**src/rtl/keypad_4x4_scan.sv**
```systemverilog
// keypad_4x4_scan: ring-scans a 4x4 active-low keypad, debounces presses and
// releases, and hands each accepted key code to the consumer via valid/ack.
// Ports: clk; rst (sync, active-low); row[3:0] in (async, active-low);
// col[3:0] out (active-low one-hot); key_value[3:0] = row*4+col;
// key_valid level, cleared by key_ack; key_pressed while key is held;
// overrun sticky until ack.
// Option: define KEYPAD_REPEAT_EN for auto-repeat (500 ticks, then every 100).
module keypad_4x4_scan #(
  parameter int SCAN_DIV_BITS  = 17,
  parameter int DEBOUNCE_SCANS = 4
) (
  input  logic       clk,
  input  logic       rst,
  input  logic [3:0] row,
  output logic [3:0] col,
  output logic [3:0] key_value,
  output logic       key_valid,
  input  logic       key_ack,
  output logic       key_pressed,
  output logic       overrun
);

  typedef enum logic [1:0] {
    S_SCAN,
    S_DEB,
    S_PRESS,
    S_REL
  } state_e;

  localparam logic [3:0] DS = 4'(DEBOUNCE_SCANS);
  localparam logic [SCAN_DIV_BITS-1:0] DIV_ONE = SCAN_DIV_BITS'(1);

  logic [3:0] rs1_q, rs1_d;
  logic [3:0] rs_q, rs_d;
  logic [SCAN_DIV_BITS-1:0] div_q, div_d;
  state_e     state_q, state_d;
  logic [3:0] col_q, col_d;
  logic [3:0] cand_q, cand_d;
  logic [3:0] cnt_q, cnt_d;
  logic [3:0] key_value_q, key_value_d;
  logic       key_valid_q, key_valid_d;
  logic       overrun_q, overrun_d;

`ifdef KEYPAD_REPEAT_EN
  logic [8:0] rpt_q, rpt_d;
  logic       rpt_again_q, rpt_again_d;
  logic [8:0] rpt_inc;
`endif

  logic       tick;
  logic       row_any;
  logic [1:0] r_idx;
  logic [1:0] c_idx;
  logic [3:0] code;
  logic [3:0] col_rot;
  logic [3:0] cnt_inc;
  logic       accept;
  logic [3:0] acc_code;

  // Lowest row wins when several rows read low.
  always_comb begin
    r_idx = 2'd3;
    if (!rs_q[0]) begin
      r_idx = 2'd0;
    end else if (!rs_q[1]) begin
      r_idx = 2'd1;
    end else if (!rs_q[2]) begin
      r_idx = 2'd2;
    end
  end

  always_comb begin
    c_idx = 2'd0;
    case (col_q)
      4'b1101: c_idx = 2'd1;
      4'b1011: c_idx = 2'd2;
      4'b0111: c_idx = 2'd3;
      default: c_idx = 2'd0;
    endcase
  end

  assign tick    = &div_q;
  assign row_any = ~&rs_q;
  assign code    = {r_idx, c_idx};
  assign col_rot = {col_q[2:0], col_q[3]};
  assign cnt_inc = cnt_q + 4'd1;

  always_comb begin
    rs1_d       = row;
    rs_d        = rs1_q;
    div_d       = div_q + DIV_ONE;
    state_d     = state_q;
    col_d       = col_q;
    cand_d      = cand_q;
    cnt_d       = cnt_q;
    key_value_d = key_value_q;
    key_valid_d = key_valid_q;
    overrun_d   = overrun_q;
    accept      = 1'b0;
    acc_code    = cand_q;
`ifdef KEYPAD_REPEAT_EN
    rpt_d       = rpt_q;
    rpt_again_d = rpt_again_q;
    rpt_inc     = rpt_q + 9'd1;
    // Held at zero outside PRESSED, so it restarts on every entry.
    if (state_q != S_PRESS) begin
      rpt_d       = 9'd0;
      rpt_again_d = 1'b0;
    end
`endif

    if (tick) begin
      unique case (state_q)
        S_SCAN: begin
          if (!row_any) begin
            col_d = col_rot;
          end else begin
            cand_d = code;
            cnt_d  = 4'd1;
            if (DS == 4'd1) begin
              accept   = 1'b1;
              acc_code = code;
              state_d  = S_PRESS;
            end else begin
              state_d = S_DEB;
            end
          end
        end
        S_DEB: begin
          if (!row_any || code != cand_q) begin
            state_d = S_SCAN;
            col_d   = col_rot;
          end else begin
            cnt_d = cnt_inc;
            if (cnt_inc == DS) begin
              accept   = 1'b1;
              acc_code = cand_q;
              state_d  = S_PRESS;
            end
          end
        end
        S_PRESS: begin
          if (!row_any) begin
            if (DS == 4'd1) begin
              state_d = S_SCAN;
              col_d   = col_rot;
            end else begin
              cnt_d   = 4'd1;
              state_d = S_REL;
            end
          end else begin
`ifdef KEYPAD_REPEAT_EN
            if (rpt_inc == (rpt_again_q ? 9'd100 : 9'd500)) begin
              accept      = 1'b1;
              acc_code    = cand_q;
              rpt_d       = 9'd0;
              rpt_again_d = 1'b1;
            end else begin
              rpt_d = rpt_inc;
            end
`endif
          end
        end
        S_REL: begin
          if (row_any) begin
            state_d = S_PRESS;
          end else begin
            cnt_d = cnt_inc;
            if (cnt_inc == DS) begin
              state_d = S_SCAN;
              col_d   = col_rot;
            end
          end
        end
      endcase
    end

    // An ack that coincides with acceptance consumes the old key only.
    if (accept) begin
      key_value_d = acc_code;
      key_valid_d = 1'b1;
      if (key_ack) begin
        overrun_d = 1'b0;
      end else if (key_valid_q) begin
        overrun_d = 1'b1;
      end
    end else if (key_ack && key_valid_q) begin
      key_valid_d = 1'b0;
      overrun_d   = 1'b0;
    end
  end

  always_ff @(posedge clk) begin
    if (!rst) begin
      rs1_q       <= 4'hF;
      rs_q        <= 4'hF;
      div_q       <= '0;
      state_q     <= S_SCAN;
      col_q       <= 4'b1110;
      cand_q      <= 4'd0;
      cnt_q       <= 4'd0;
      key_value_q <= 4'd0;
      key_valid_q <= 1'b0;
      overrun_q   <= 1'b0;
`ifdef KEYPAD_REPEAT_EN
      rpt_q       <= 9'd0;
      rpt_again_q <= 1'b0;
`endif
    end else begin
      rs1_q       <= rs1_d;
      rs_q        <= rs_d;
      div_q       <= div_d;
      state_q     <= state_d;
      col_q       <= col_d;
      cand_q      <= cand_d;
      cnt_q       <= cnt_d;
      key_value_q <= key_value_d;
      key_valid_q <= key_valid_d;
      overrun_q   <= overrun_d;
`ifdef KEYPAD_REPEAT_EN
      rpt_q       <= rpt_d;
      rpt_again_q <= rpt_again_d;
`endif
    end
  end

  assign col         = col_q;
  assign key_value   = key_value_q;
  assign key_valid   = key_valid_q;
  assign overrun     = overrun_q;
  assign key_pressed = (state_q == S_PRESS) || (state_q == S_REL);

endmodule

```
**config.mk**
```make
export PLATFORM = asap7
export DESIGN_NAME = keypad_4x4_scan
export DESIGN_NICKNAME = d
export VERILOG_FILES = /design/src/rtl/keypad_4x4_scan.sv
export SDC_FILE = /design/constraint.sdc
export NUM_CORES = 1
export LEC_CHECK = 0
export ABC_AREA = 1
export BUFFER_PORTS_ARGS = -buffer_cell BUFx2_ASAP7_75t_R
export CORE_ASPECT_RATIO = 1.25
export CORE_MARGIN = 1
export CORE_UTILIZATION = 60
export CORNER = WC
export CTS_CLUSTER_DIAMETER = 15
export DETAILED_ROUTE_END_ITERATION = 8
export GPL_ROUTABILITY_DRIVEN = 0
export GPL_TIMING_DRIVEN = 0
export PLACE_DENSITY = 0.81
export SETUP_SLACK_MARGIN = 2.0
export SYNTH_ARGS = -nofsm -noshare
export SYNTH_HDL_FRONTEND = slang
export SYNTH_SLANG_ARGS = --single-unit
```
**constraint.sdc**
```tcl
# times in ps, capacitances in fF
create_clock -name clk -period 450 [get_ports clk]
set_input_delay 90 -clock clk [delete_from_list [all_inputs] [get_ports clk]]
set_output_delay 90 -clock clk [all_outputs]
set_load 0.5 [all_outputs]
```
Word-level counts from Yosys, hierarchy flattened --
Cells that the tools add are included.
Word-level totals: input port bits 7, word-level logic and storage cells 74, register bits after elaboration 45, bits in latches 0, memory bits (read-only) 0, bits in writable memories 0, memories 0
Cells by class: magnitude comparators 0, add/subtract/negate cells 2, reductions and logical operators 13, multiply operators 0, muxes and demuxes 30, div/mod/pow operators 0, shift-type cells 0, equality and inequality tests 18, bitwise logic cells 1
Operators by type and width (count):
- $reduce_and A21 Y1 | 2
- $mux W4 | 8
- $reduce_and A22 Y1 | 1
- $reduce_and A19 Y1 | 1
- $add A17 B1 Y17 const B | 1
- $reduce_and A17 Y1 | 1
- $mux W2 | 8
- $pmux W4 S4 | 1
- $ne A2 B2 Y1 const B | 7
- $pmux W4 S3 | 1
- $mux W1 | 10
- $ne A3 B3 Y1 const B | 3
- $eq A4 B3 Y1 const B | 2
- $eq A4 B4 Y1 const B | 2
- $pmux W2 S4 | 1
- $pmux W2 S3 | 1
- $add A4 B1 Y4 const B | 1
- $eq A2 B2 Y1 const B | 2
- $ne A4 B4 Y1 | 1
- $reduce_and A4 Y1 | 1
- $reduce_bool A3 Y1 | 1
- $eq A2 B1 Y1 const B | 1
- $logic_not A2 Y1 | 1
- $logic_or A1 B1 Y1 | 2
- 4 further kinds | 4

Longest topological paths before layout --
Gate-level depths: netlist (run 1).
depth in word-level cells 10, mapped depth 11, mapped depth without buffers 11

Worst setup path after synthesis (run 1) --
No wires, ideal clock.
path kind reg-to-reg, start reg col_q[3] (netlist: col[3]), end reg col_q[0] (netlist: col[0]), buffers on the path 0, slack 19.7 ps, library setup time 30.0 ps, arrival 400.3 ps, clock period less this slack 430.3 ps, cell stages (with the launch flop) 10, path through DFFHQNx1 -> XNOR2x2 -> OAI21x1 -> NAND2x1 -> NAND2x1 -> NOR2x1 -> NAND2x1 -> NAND2x2 -> AND2x2 -> NOR2x2
On the way: cells in the longest elaborated chain, start to end 6
RTL lines:
- from (decl) | RTL line 37 | logic [3:0] col_q, col_d;
- from (signal assigned) | RTL line 214 | col_q <= col_d;
- $eq A4 B3 Y1 or $eq A4 B4 Y1 (tied branches) | RTL line 74 | case (col_q)
- $pmux W2 S3 | RTL line 74
- $ne A4 B4 Y1 | RTL line 130 | if (!row_any || code != cand_q) begin
- $logic_or A1 B1 Y1 | RTL line 130
- $ne A2 B2 Y1 (no source line)
- $reduce_and A22 Y1 (no source line)
Several ways; a longest one is shown, not always the timed one. The select of a mux whose other input is x is not followed. A chain may end at the register's enable or synchronous reset.

Final worst setup path (run 1) --
start reg rs_q[0], end reg col_q[2] (netlist: col[2])
On the way: cells in the longest elaborated chain, start to end 5
RTL lines:
- from (decl) | RTL line 34 | logic [3:0] rs_q, rs_d;
- from (signal assigned) | RTL line 211 | rs_q <= rs_d;
- $mux W2 | RTL line 63 | if (!rs_q[0]) begin
- $ne A4 B4 Y1 | RTL line 130
- $logic_or A1 B1 Y1 | RTL line 130
- $ne A2 B2 Y1 (no source line)
- $reduce_and A22 Y1 (no source line) *
Mark *: on every way between the ends. The rest lies on a longest branch, timed or not.

==> metrics.md, run 1 <==
| Metric | Value |
|---|---|
| Setup violations, final | `0` |
| Most frequent cells in the layout | `47 x NAND2x1, 45 x DFFHQNx1, 42 x BUFx2` |
| Crit path cell chain | `BUFx3 > AOI21x1 > XOR2x1 > NOR2x1 > INVx2 > NOR2x1 > NAND2x1 > NAND2x2 > INVx4 > NAND2x1 > NAND2x1` |
| Max-slew violations | `0` |
| Area grow syn2layout | `15.2%` |
| Antenna cell count | `0` |
| CTS Sinks | `45` |
| Pleak | `498 nW` |
| Cts bufs inserted | `5` |
| Antenna-violating nets left | `0` |
| Slowest CP cell | `DFFHQNx1` |
| Register area share after synthesis | `37.5%` |
| Clock latency at the later pin of the worst-skew pair | `88 ps` |
| Most common cell after layout, fill and taps aside | `NAND2x1` |
| Initial Utilization | `61.4%` |
| Worst-Margin Slew | `128 ps` |
| GRT overflow | `0` |
| Tmin final | `437 ps` |
| Largest net degree at the start of global routing | `17` |
| Vias | `2194` |
| PnR Total Power | `0.151 mW` |
| P per Cell Area | `3750 nW/µm²` |
| Vias in the first global route | `2016` |
| GR Util All Layers | `6.76%` |
| H-tree levels | `2` |
| CP most frequent cell | `NAND2x1` |
| Clock-pin slew on the worst setup and hold paths | `73 ps` |
| Status | `finished, final reports clean` |
| Layout Nets | `325` |
| Ys Warns | `1` |
| Via density per instance | `5.76` |
| CP Capture Type | `register` |
| Fmax | `2.29 GHz` |
| Startpoint Class | `register` |
| Slew HR | `60.0%` |
| Final hold violation count | `0` |
| CTS Buffer Depth | `2` |
| Peak supply drop | `1200 µV` |
| 1st-pass router iterations | `3` |
| CP Max Fanout | `6` |
| Final period util | `97.1%` |
| I/O pin count | `18` |
| Port bufs | `17` |
| Util after Layout | `70.8%` |
| RSZ-0062 raised after global routing | `true` |
| M3 wire length | `245 µm` |
| Initial drt markers | `16` |
| Wire length on M2 | `196 µm` |
| Final worst clock skew | `10.6 ps` |
| Clock root buffer | `BUFx2` |
| Post-Syn Instances | `278` |
| Core Rows | `31` |
| Critical path class | `reg2reg` |
| Average size of a mapped cell | `0.126 µm²` |
| Max cap viols | `0` |
| Distinct cell type count after synthesis | `31` |
| HP Class | `in2reg` |
| CTS tree | `done` |
| DIE AREA | `93.1 µm²` |
| Drt wl/cell | `1.26 µm` |
| Placeable Area | `56.9 µm²` |
| First-pass GRT wire length | `829 µm` |
| Die Wd | `8.83 µm` |
| WP data arrival | `511 ps` |
| Die H | `10.5 µm` |
| Data required time of the critical path | `524 ps` |
| DRC | `0` |
| DR WL M4 | `28 µm` |
| Post-Syn Area | `35.0 µm²` |
| Layout cell share with drive strength beyond 1 | `28.8%` |
| Slowest stage delay, CP | `108 ps` |
| Post-synthesis register bit count | `45` |
| Final HPWL DP | `367 µm` |
| Drt total wl | `481 µm` |
| Post-synthesis net count | `285` |
## synth_stat cells (all sizes together)
library cell / instances / share of area, %
BUF: 7 / 1.5
AOI211: 2 / 1.0
NOR2: 24 / 6.8
AND3: 19 / 4.8
OR2: 6 / 1.5
XNOR2: 2 / 0.92
OAI21: 9 / 3.0
XOR2: 3 / 1.4
DFFHQN: 45 / 38
NAND3: 8 / 3.7
NAND2: 55 / 15
NOR3: 5 / 2.7
AO21: 12 / 3.0
OA21: 3 / 0.88
AND2: 5 / 1.4
AND4: 1 / 0.29
OAI22: 1 / 0.42
AOI21: 19 / 6.3
INV: 44 / 6.1
OR4: 2 / 0.58
OA211: 2 / 0.67
OR3: 4 / 1.0
## where the power goes
part	internal (mW)	switching (mW)	leakage [nW]
registers	0.0937	0.000881	123
clock network	0.0131	0.0336	10.4
logic	0.00384	0.00576	365
## worst max-delay path: cells and delay by family (launching register included)
kind	cells	cell delay (ps)
DFF	1	108
and+or+nand+nor	6	154
xor gates and xnor gates	1	41
buffers and inverters	3	87
AOI/OAI and AO/OA	1	31
## per-stage QoR
stage / std cells / hold WS, ps / cell area, µm² / setup TNS, ps / setup WS, ps
2_1_floorplan: 278 / 67.4 / 35.0 / 0 / 19.7
3_5_place_dp: 357 / 68.3 / 38.0 / -20.1 / -8.01
4_1_cts: 373 / 13.8 / 39.3 / 0 / 2.88
3_3_place_gp: 357 / 67.6 / 38.0 / -3.17 / -3.17
6_report: 381 / 16.1 / 40.3 / 0 / 13.2
5_1_grt: 381 / 10.2 / 40.3 / -14.6 / -3.80
## cell families (layout without fill, tap and decap cells)
logic type                count (synthesis)  after routing  share of synthesized area (%)
AOI/OAI and AO/OA                        48             48                           15.3
and+or+nand+nor                         129            129                           37.3
buffers and inverters                    51             92                           7.58
DFF                                      45             45                           37.5
xor gates and xnor gates                  5              5                           2.33
## sequential cells by signal, indices dropped and copies added (netlist names)
register and flops:
overrun 1, key_valid 1, col 4, rs_q 4, state_q 2, key_value 4
cnt_q 4, rs1_q 4, cand_q 4, div_q 17
## worst paths after layout
path | startpoint | end | slack [ps] | depth (start not counted)
worst max-delay path | rs_q[0]$_SDFF_PN1_ | col[2]$_SDFFE_PN1P_ | 13 | 11
worst min register to register | rs1_q[0]$_SDFF_PN1_ | rs_q[0]$_SDFF_PN1_ | 67 | 1
worst max register to register | rs_q[0]$_SDFF_PN1_ | col[2]$_SDFFE_PN1P_ | 13 | 11
worst min-delay path | key_ack | key_valid$_SDFFE_PN0P_ | 16 | 2
## metal layers
metal  track usage [%]  share of wire [%]
M2                14.6                 41
M3                13.8                 51
M4                2.23                5.8
M5                2.25                2.3
M6                   0                  0
M7                   0                  0
## area by class of cell
cell class	instances	area [µm²]
multi-input combinational	182	19.6
fill	307	16.7
sequential	45	13.1
timing repair buffer	33	2.43
inverter	44	2.14
tap	62	1.81
buffer	7	0.525
clock buffer	5	0.365
clock inverter	3	0.321
## timing repair
action                                  in CTS  in global routing
hold buffers                                 0                  0
endpoints found under the hold margin        0                  0
pin swaps                                    2                  8
setup buffers                                8                  8
resized for setup                            0                  7
endpoints found under the setup margin      11                 18
(Power assumes the default switching activity.)
==> run 2: changes to the inputs <==
Settings changed: CELL_PAD_IN_SITES_DETAIL_PLACEMENT set to 1, CELL_PAD_IN_SITES_GLOBAL_PLACEMENT set to 1, CORE_UTILIZATION 60 to 48, PLACE_DENSITY 0.81 to unset, PLACE_DENSITY_LB_ADDON set to 0.1, REMOVE_ABC_BUFFERS set to 1.
==> run 2 against run 1 <==
Cell count rose by 1.8%. Clock power increased by 33%. Combinational power is 0.9% lower. Critical path depth shrank 1. Non-clock buffer count decreased by 1. Routed wire length grew 12%. Clock skew is essentially flat. Largest power group unchanged. Register-to-register slack worse by 6 ps. Setup slack got worse by 5.7 ps. Worst hold slack better by 0.89 ps.
==> metrics.md, run 2 (synthesis gave the netlist of run 1 again) <==
| Metric | Value |
|---|---|
| Logic gate share of total power | `5.9%` |
| Area after DPL | `38.0 µm²` |
| Clock-pin slew on the worst setup and hold paths | `68 ps` |
| Data required time of the critical path | `512 ps` |
| Cts bufs inserted | `5` |
| Dpl cells | `359` |
| Finished Layout Cells | `388` |
| Antenna cell count | `0` |
| Drt wl/cell | `1.39 µm` |
| Slowest stage delay, CP | `119 ps` |
| Final worst clock skew | `10.6 ps` |
| HP Class | `in2reg` |
| Initial drt markers | `30` |
| Antenna-violating nets left | `0` |
| Initial Utilization | `49.0%` |
| PnR Total Power | `0.166 mW` |
| Vias in the first global route | `2221` |
| Fmax | `2.26 GHz` |
| Drt total wl | `538 µm` |
| CP most frequent cell | `NAND2x1` |
| FF-to-FF setup slack | `7 ps` |
| Layout Nets | `324` |
| Final HPWL DP | `392 µm` |
| Max FFs per register | `17` |
| I/O pin count | `18` |
| Area occupied by registers | `13.1 µm²` |
| Fill count | `545` |
| Net Sw Frac | `22.9%` |
| Final period util | `98.3%` |
| Status | `finished, final reports clean` |
| Die Wd | `9.64 µm` |
| Slew HR | `45.7%` |
| Final hold violation count | `0` |
| CP Max Fanout | `6` |
| WP data arrival | `504 ps` |
| P_int | `0.128 mW` |
| 1st-pass router iterations | `4` |
| Core Rows | `35` |
| Seq pwr share | `56.9%` |
| Buffers & Inverters on Critical Path | `2` |
| Largest net degree at the start of global routing | `26` |
| Clock power share | `37.2%` |
| Clock latency at the later pin of the worst-skew pair | `86 ps` |
| GRT overflow | `0` |
| Vias | `2169` |
| Via density per instance | `5.59` |
| Max cap viols | `0` |
| RSZ-0062 raised after global routing | `true` |
| Crit path cell chain | `XOR2x2 > NAND3x1 > NAND2x1 > NAND2x1 > BUFx6f > NOR3x2 > NAND2x2 > INVx4 > AOI21x1 > NOR2x1` |
| DIE AREA | `111 µm²` |
| Layout cell share with drive strength beyond 1 | `28.9%` |
| Final instance area | `41.0 µm²` |
| DRC | `0` |
| CTS tree | `done` |
| Port bufs | `17` |
| Die H | `11.5 µm` |
| Slowest CP cell | `DFFHQNx1` |
| Area grow syn2layout | `17.1%` |
| Pleak | `509 nW` |
| Worst-Margin Slew | `174 ps` |
| Startpoint Class | `register` |
| Clock root buffer | `BUFx2` |
| Placeable Area | `71.4 µm²` |
| Peak supply drop | `1860 µV` |
| Critical path class | `reg2reg` |
| P per Cell Area | `4060 nW/µm²` |
| Most common cell after layout, fill and taps aside | `NAND2x1` |
| Multi-input gate area | `19.6 µm²` |
| First-pass GRT wire length | `921 µm` |
| CP Capture Type | `register` |
| Most frequent cells in the layout | `46 x NAND2x1, 45 x DFFHQNx1, 41 x BUFx2` |
| H-tree levels | `2` |
| CTS Buffer Depth | `2` |
| Largest Register | `div_q` |
| Max-slew violations | `0` |
| CTS Sinks | `45` |
| GR Util All Layers | `6.41%` |
| Setup violations, final | `0` |
| Tmin final | `443 ps` |
| P_sw | `0.0380 mW` |
| Delay-heaviest family, CP | `simple AND/OR/NAND/NOR gates` |
-- run 2: final timing paths --
check / start / to / cells after the start
worst max register to register: col[3]$_SDFFE_PN1P_ / overrun$_SDFFE_PN0P_ / 10
worst min register to register: rs1_q[2]$_SDFF_PN1_ / rs_q[2]$_SDFF_PN1_ / 1
worst max-delay path: col[3]$_SDFFE_PN1P_ / overrun$_SDFFE_PN0P_ / 10
worst min-delay path: key_ack / key_valid$_SDFFE_PN0P_ / 2
-- run 2: worst reg2reg max path, stage by stage, from the launching register on --
cell,delay (ps)
DFFHQNx1,119
XOR2x2,71
NAND3x1,17
NAND2x1,33
NAND2x1,28
BUFx6f,33
NOR3x2,24
NAND2x2,33
INVx4,26
AOI21x1,19
NOR2x1,19
-- run 2: repair_timing --
action,in CTS,in global routing
hold buffers,0,0
endpoints found under the setup margin,14,19
resized for setup,1,5
setup buffers,10,11
pin swaps,2,12
-- run 2: per-stage QoR --
stage                     hold slack (ps)  utilization [%]  setup TNS (ps)  setup slack, ps
after global placement               67.9             52.8            -473            -43.3
after global routing                 12.0             57.4           -91.6            -12.1
after floorplan                      66.8                -               0             13.0
final                                17.0             57.4               0             7.48
after CTS                            16.3             55.8               0             2.04
after detailed placement             68.2             53.2            -101            -18.1
-- run 2: power groups by stage --
stage / logic [mW] / registers, mW / clock network (mW)
after floorplan: 0.00595 / 0.0987 / 0
after global placement: 0.00823 / 0.0988 / 0
after detailed placement: 0.00876 / 0.0988 / 0
after CTS: 0.00958 / 0.0947 / 0.0623
after global routing: 0.0104 / 0.0948 / 0.0647
final: 0.00987 / 0.0947 / 0.0619
-- run 2: cell type report --
cell class / instances / area share, %
multi-input cells: 182 / 47.7
inverters: 44 / 5.23
clock inverters: 1 / 0.178
well taps: 70 / 4.98
flip-flops and latches: 45 / 32.0
clock buffers: 7 / 2.24
repair buffers: 39 / 7.61
-- run 2: routing by layer --
metal  vias to the layer above  wire length, µm  track usage (%)
M1                         953                -                -
M7                           -                0                0
M5                           0               11             1.94
M2                        1157              209             13.1
M3                          48              292             13.9
M4                          11               25             2.00
M6                           0                0                0
==> run 3: changes to the inputs <==
Settings changed: CORE_MARGIN 1 to unset, CORE_UTILIZATION 48 to 52.
Clock period 450 ps to 530 ps, I/O delays scaled along.
==> run 3 against run 2 <==
Global-route usage increased by 0.29 points. Combinational power decreased by 25%. Sequential cell count unchanged. Sequential share of layout area increased by 1.8 points. Largest power group unchanged. Power decreased by 21%. Fmax decreased by 8.5%. Register-to-register slack improved by 39 ps. Routed wire length decreased by 1.7%. Largest cell class unchanged.
==> metrics.md, run 3 (synthesis gave the netlist of run 1 again) <==
| Metric | Value |
|---|---|
| Status | `finished, final reports clean` |
| Max cap viols | `0` |
| Buffers & Inverters on Critical Path | `1` |
| Area occupied by registers | `13.1 µm²` |
| Fmax | `2.07 GHz` |
| P per Cell Area | `3390 nW/µm²` |
| DIE AREA | `104 µm²` |
| GR Util All Layers | `6.69%` |
| Slowest stage delay, CP | `120 ps` |
| GRT overflow | `0` |
| Max FFs per register | `17` |
| Initial Utilization | `53.9%` |
| Placeable Area | `65.0 µm²` |
| Vias | `2102` |
| DRC | `0` |
| Setup violations, final | `0` |
| Seq pwr share | `61.3%` |
| Slew HR | `46.2%` |
| Crit path cell chain | `NOR2x2 > NAND2x1 > INVx1 > AO21x1 > NAND2x1 > AND3x1 > NAND3x1 > AOI21x1` |
| CTS Hold Bufs | `0` |
| P_sw | `0.0330 mW` |
| Antenna cell count | `0` |
| CP Max Fanout | `8` |
| Critical path class | `reg2reg` |
| Clock root buffer | `BUFx2` |
| Antenna-violating nets left | `0` |
| Core Rows | `33` |
| CTS Buffer Depth | `2` |
| Setup TNS | `0 ps` |
| Net Sw Frac | `25.0%` |
| Pleak | `456 nW` |
| Slowest CP cell | `DFFHQNx1` |
| CTS Sinks | `45` |
| RSZ-0062 raised after global routing | `false` |
| Final period util | `91.2%` |
| WP data arrival | `546 ps` |
| Most frequent cells in the layout | `50 x NAND2x1, 45 x DFFHQNx1, 35 x INVx1` |
| Post-CTS sizing | `0` |
| Data required time of the critical path | `592 ps` |
| CP most frequent cell | `NAND2x1` |
| Port bufs | `17` |
| CTS tree | `done` |
| Clock latency at the later pin of the worst-skew pair | `87 ps` |
| Largest net degree at the start of global routing | `26` |
| H-tree levels | `2` |
| Area grow syn2layout | `11.0%` |
| Tmin final | `484 ps` |
| Dpl cells | `355` |
| Most common cell after layout, fill and taps aside | `NAND2x1` |
| Wire length on M2 | `198 µm` |
| Delay-heaviest family, CP | `simple AND/OR/NAND/NOR gates` |
| Worst-Margin Slew | `172 ps` |
| Clock power share | `33.1%` |
| Fill count | `494` |
| Drt wl/cell | `1.46 µm` |
| HP Class | `in2reg` |
| I/O pin count | `18` |
| P_int | `0.0982 mW` |
| Drt total wl | `529 µm` |
| Layout cell share with drive strength beyond 1 | `22.2%` |
| Logic gate share of total power | `5.6%` |
| M3 wire length | `291 µm` |
| Final worst clock skew | `11.0 ps` |
| Initial drt markers | `27` |
| Final hold violation count | `0` |
| 1st-pass router iterations | `3` |
| DR WL M4 | `25 µm` |
| Finished Layout Cells | `363` |
| Multi-input gate area | `19.2 µm²` |
| Clock-pin slew on the worst setup and hold paths | `71 ps` |
| Die H | `11.2 µm` |
| Peak supply drop | `1010 µV` |
| Post-CTS Setup Inserts | `0` |
| Final HPWL DP | `408 µm` |
| Vias in the first global route | `2155` |
| CP Capture Type | `register` |
| Startpoint Class | `register` |
| Layout Nets | `303` |
| First-pass GRT wire length | `908 µm` |
| Largest Register | `div_q` |
| Max-slew violations | `0` |
| Via density per instance | `5.79` |
| Cts bufs inserted | `5` |
| Die Wd | `9.34 µm` |
[run 3: cell type report]
type                    count  area share (%)
clock buffers               6            1.46
clock inverters             2            1.01
inverters                  44            5.52
multi-input cells         182            49.5
flip-flops and latches     45            33.8
well taps                  66            4.95
repair buffers             18            3.79
[run 3: metal layers]
layer | GRT usage, % | share of wire, % | vias up
M1 | - | - | 910
M2 | 12.8 | 37 | 1137
M4 | 2.15 | 4.7 | 14
M5 | 2.29 | 2.6 | 0
M6 | 0 | 0 | 0
M3 | 15.1 | 55 | 41
M7 | 0 | 0 | -
[run 3: final timing paths]
kind / endpoint / from / slack (ps) / cells after the start
worst min register to register: rs_q[2]$_SDFF_PN1_ / rs1_q[2]$_SDFF_PN1_ / 67 / 1
worst min-delay path: key_valid$_SDFFE_PN0P_ / key_ack / 35 / 2
worst max-delay path: cnt_q[0]$_SDFFE_PN0P_ / rs_q[0]$_SDFF_PN1_ / 46 / 8
worst max register to register: cnt_q[0]$_SDFFE_PN0P_ / rs_q[0]$_SDFF_PN1_ / 46 / 8
[run 3: worst register-to-register path, stage by stage (launching register included)]
cell and delay (ps):
DFFHQNx1 120, NOR2x2 42, NAND2x1 45, INVx1 44
AO21x1 44, NAND2x1 24, AND3x1 90, NAND3x1 31
AOI21x1 20
[run 3: power groups by stage]
stage	sequential, mW	clock, mW	combinational (mW)
after global placement	0.0839	0	0.00704
after detailed placement	0.0839	0	0.00751
after CTS	0.0807	0.0443	0.00752
final	0.0807	0.0436	0.00740
after floorplan	0.0838	0	0.00509
after global routing	0.0808	0.0467	0.00780
[run 3: through the flow]
step	area, µm²	total power [mW]	setup slack, ps	utilization (%)	hold WS [ps]
after floorplan	34.5	0.0889	93.0	-	66.8
after global placement	37.6	0.0909	23.0	57.9	67.7
after detailed placement	37.9	0.0914	61.3	58.3	68.1
after CTS	38.8	0.132	45.6	59.8	32.6
after global routing	38.8	0.135	25.2	59.8	31.1
final	38.8	0.132	46.4	59.8	34.5
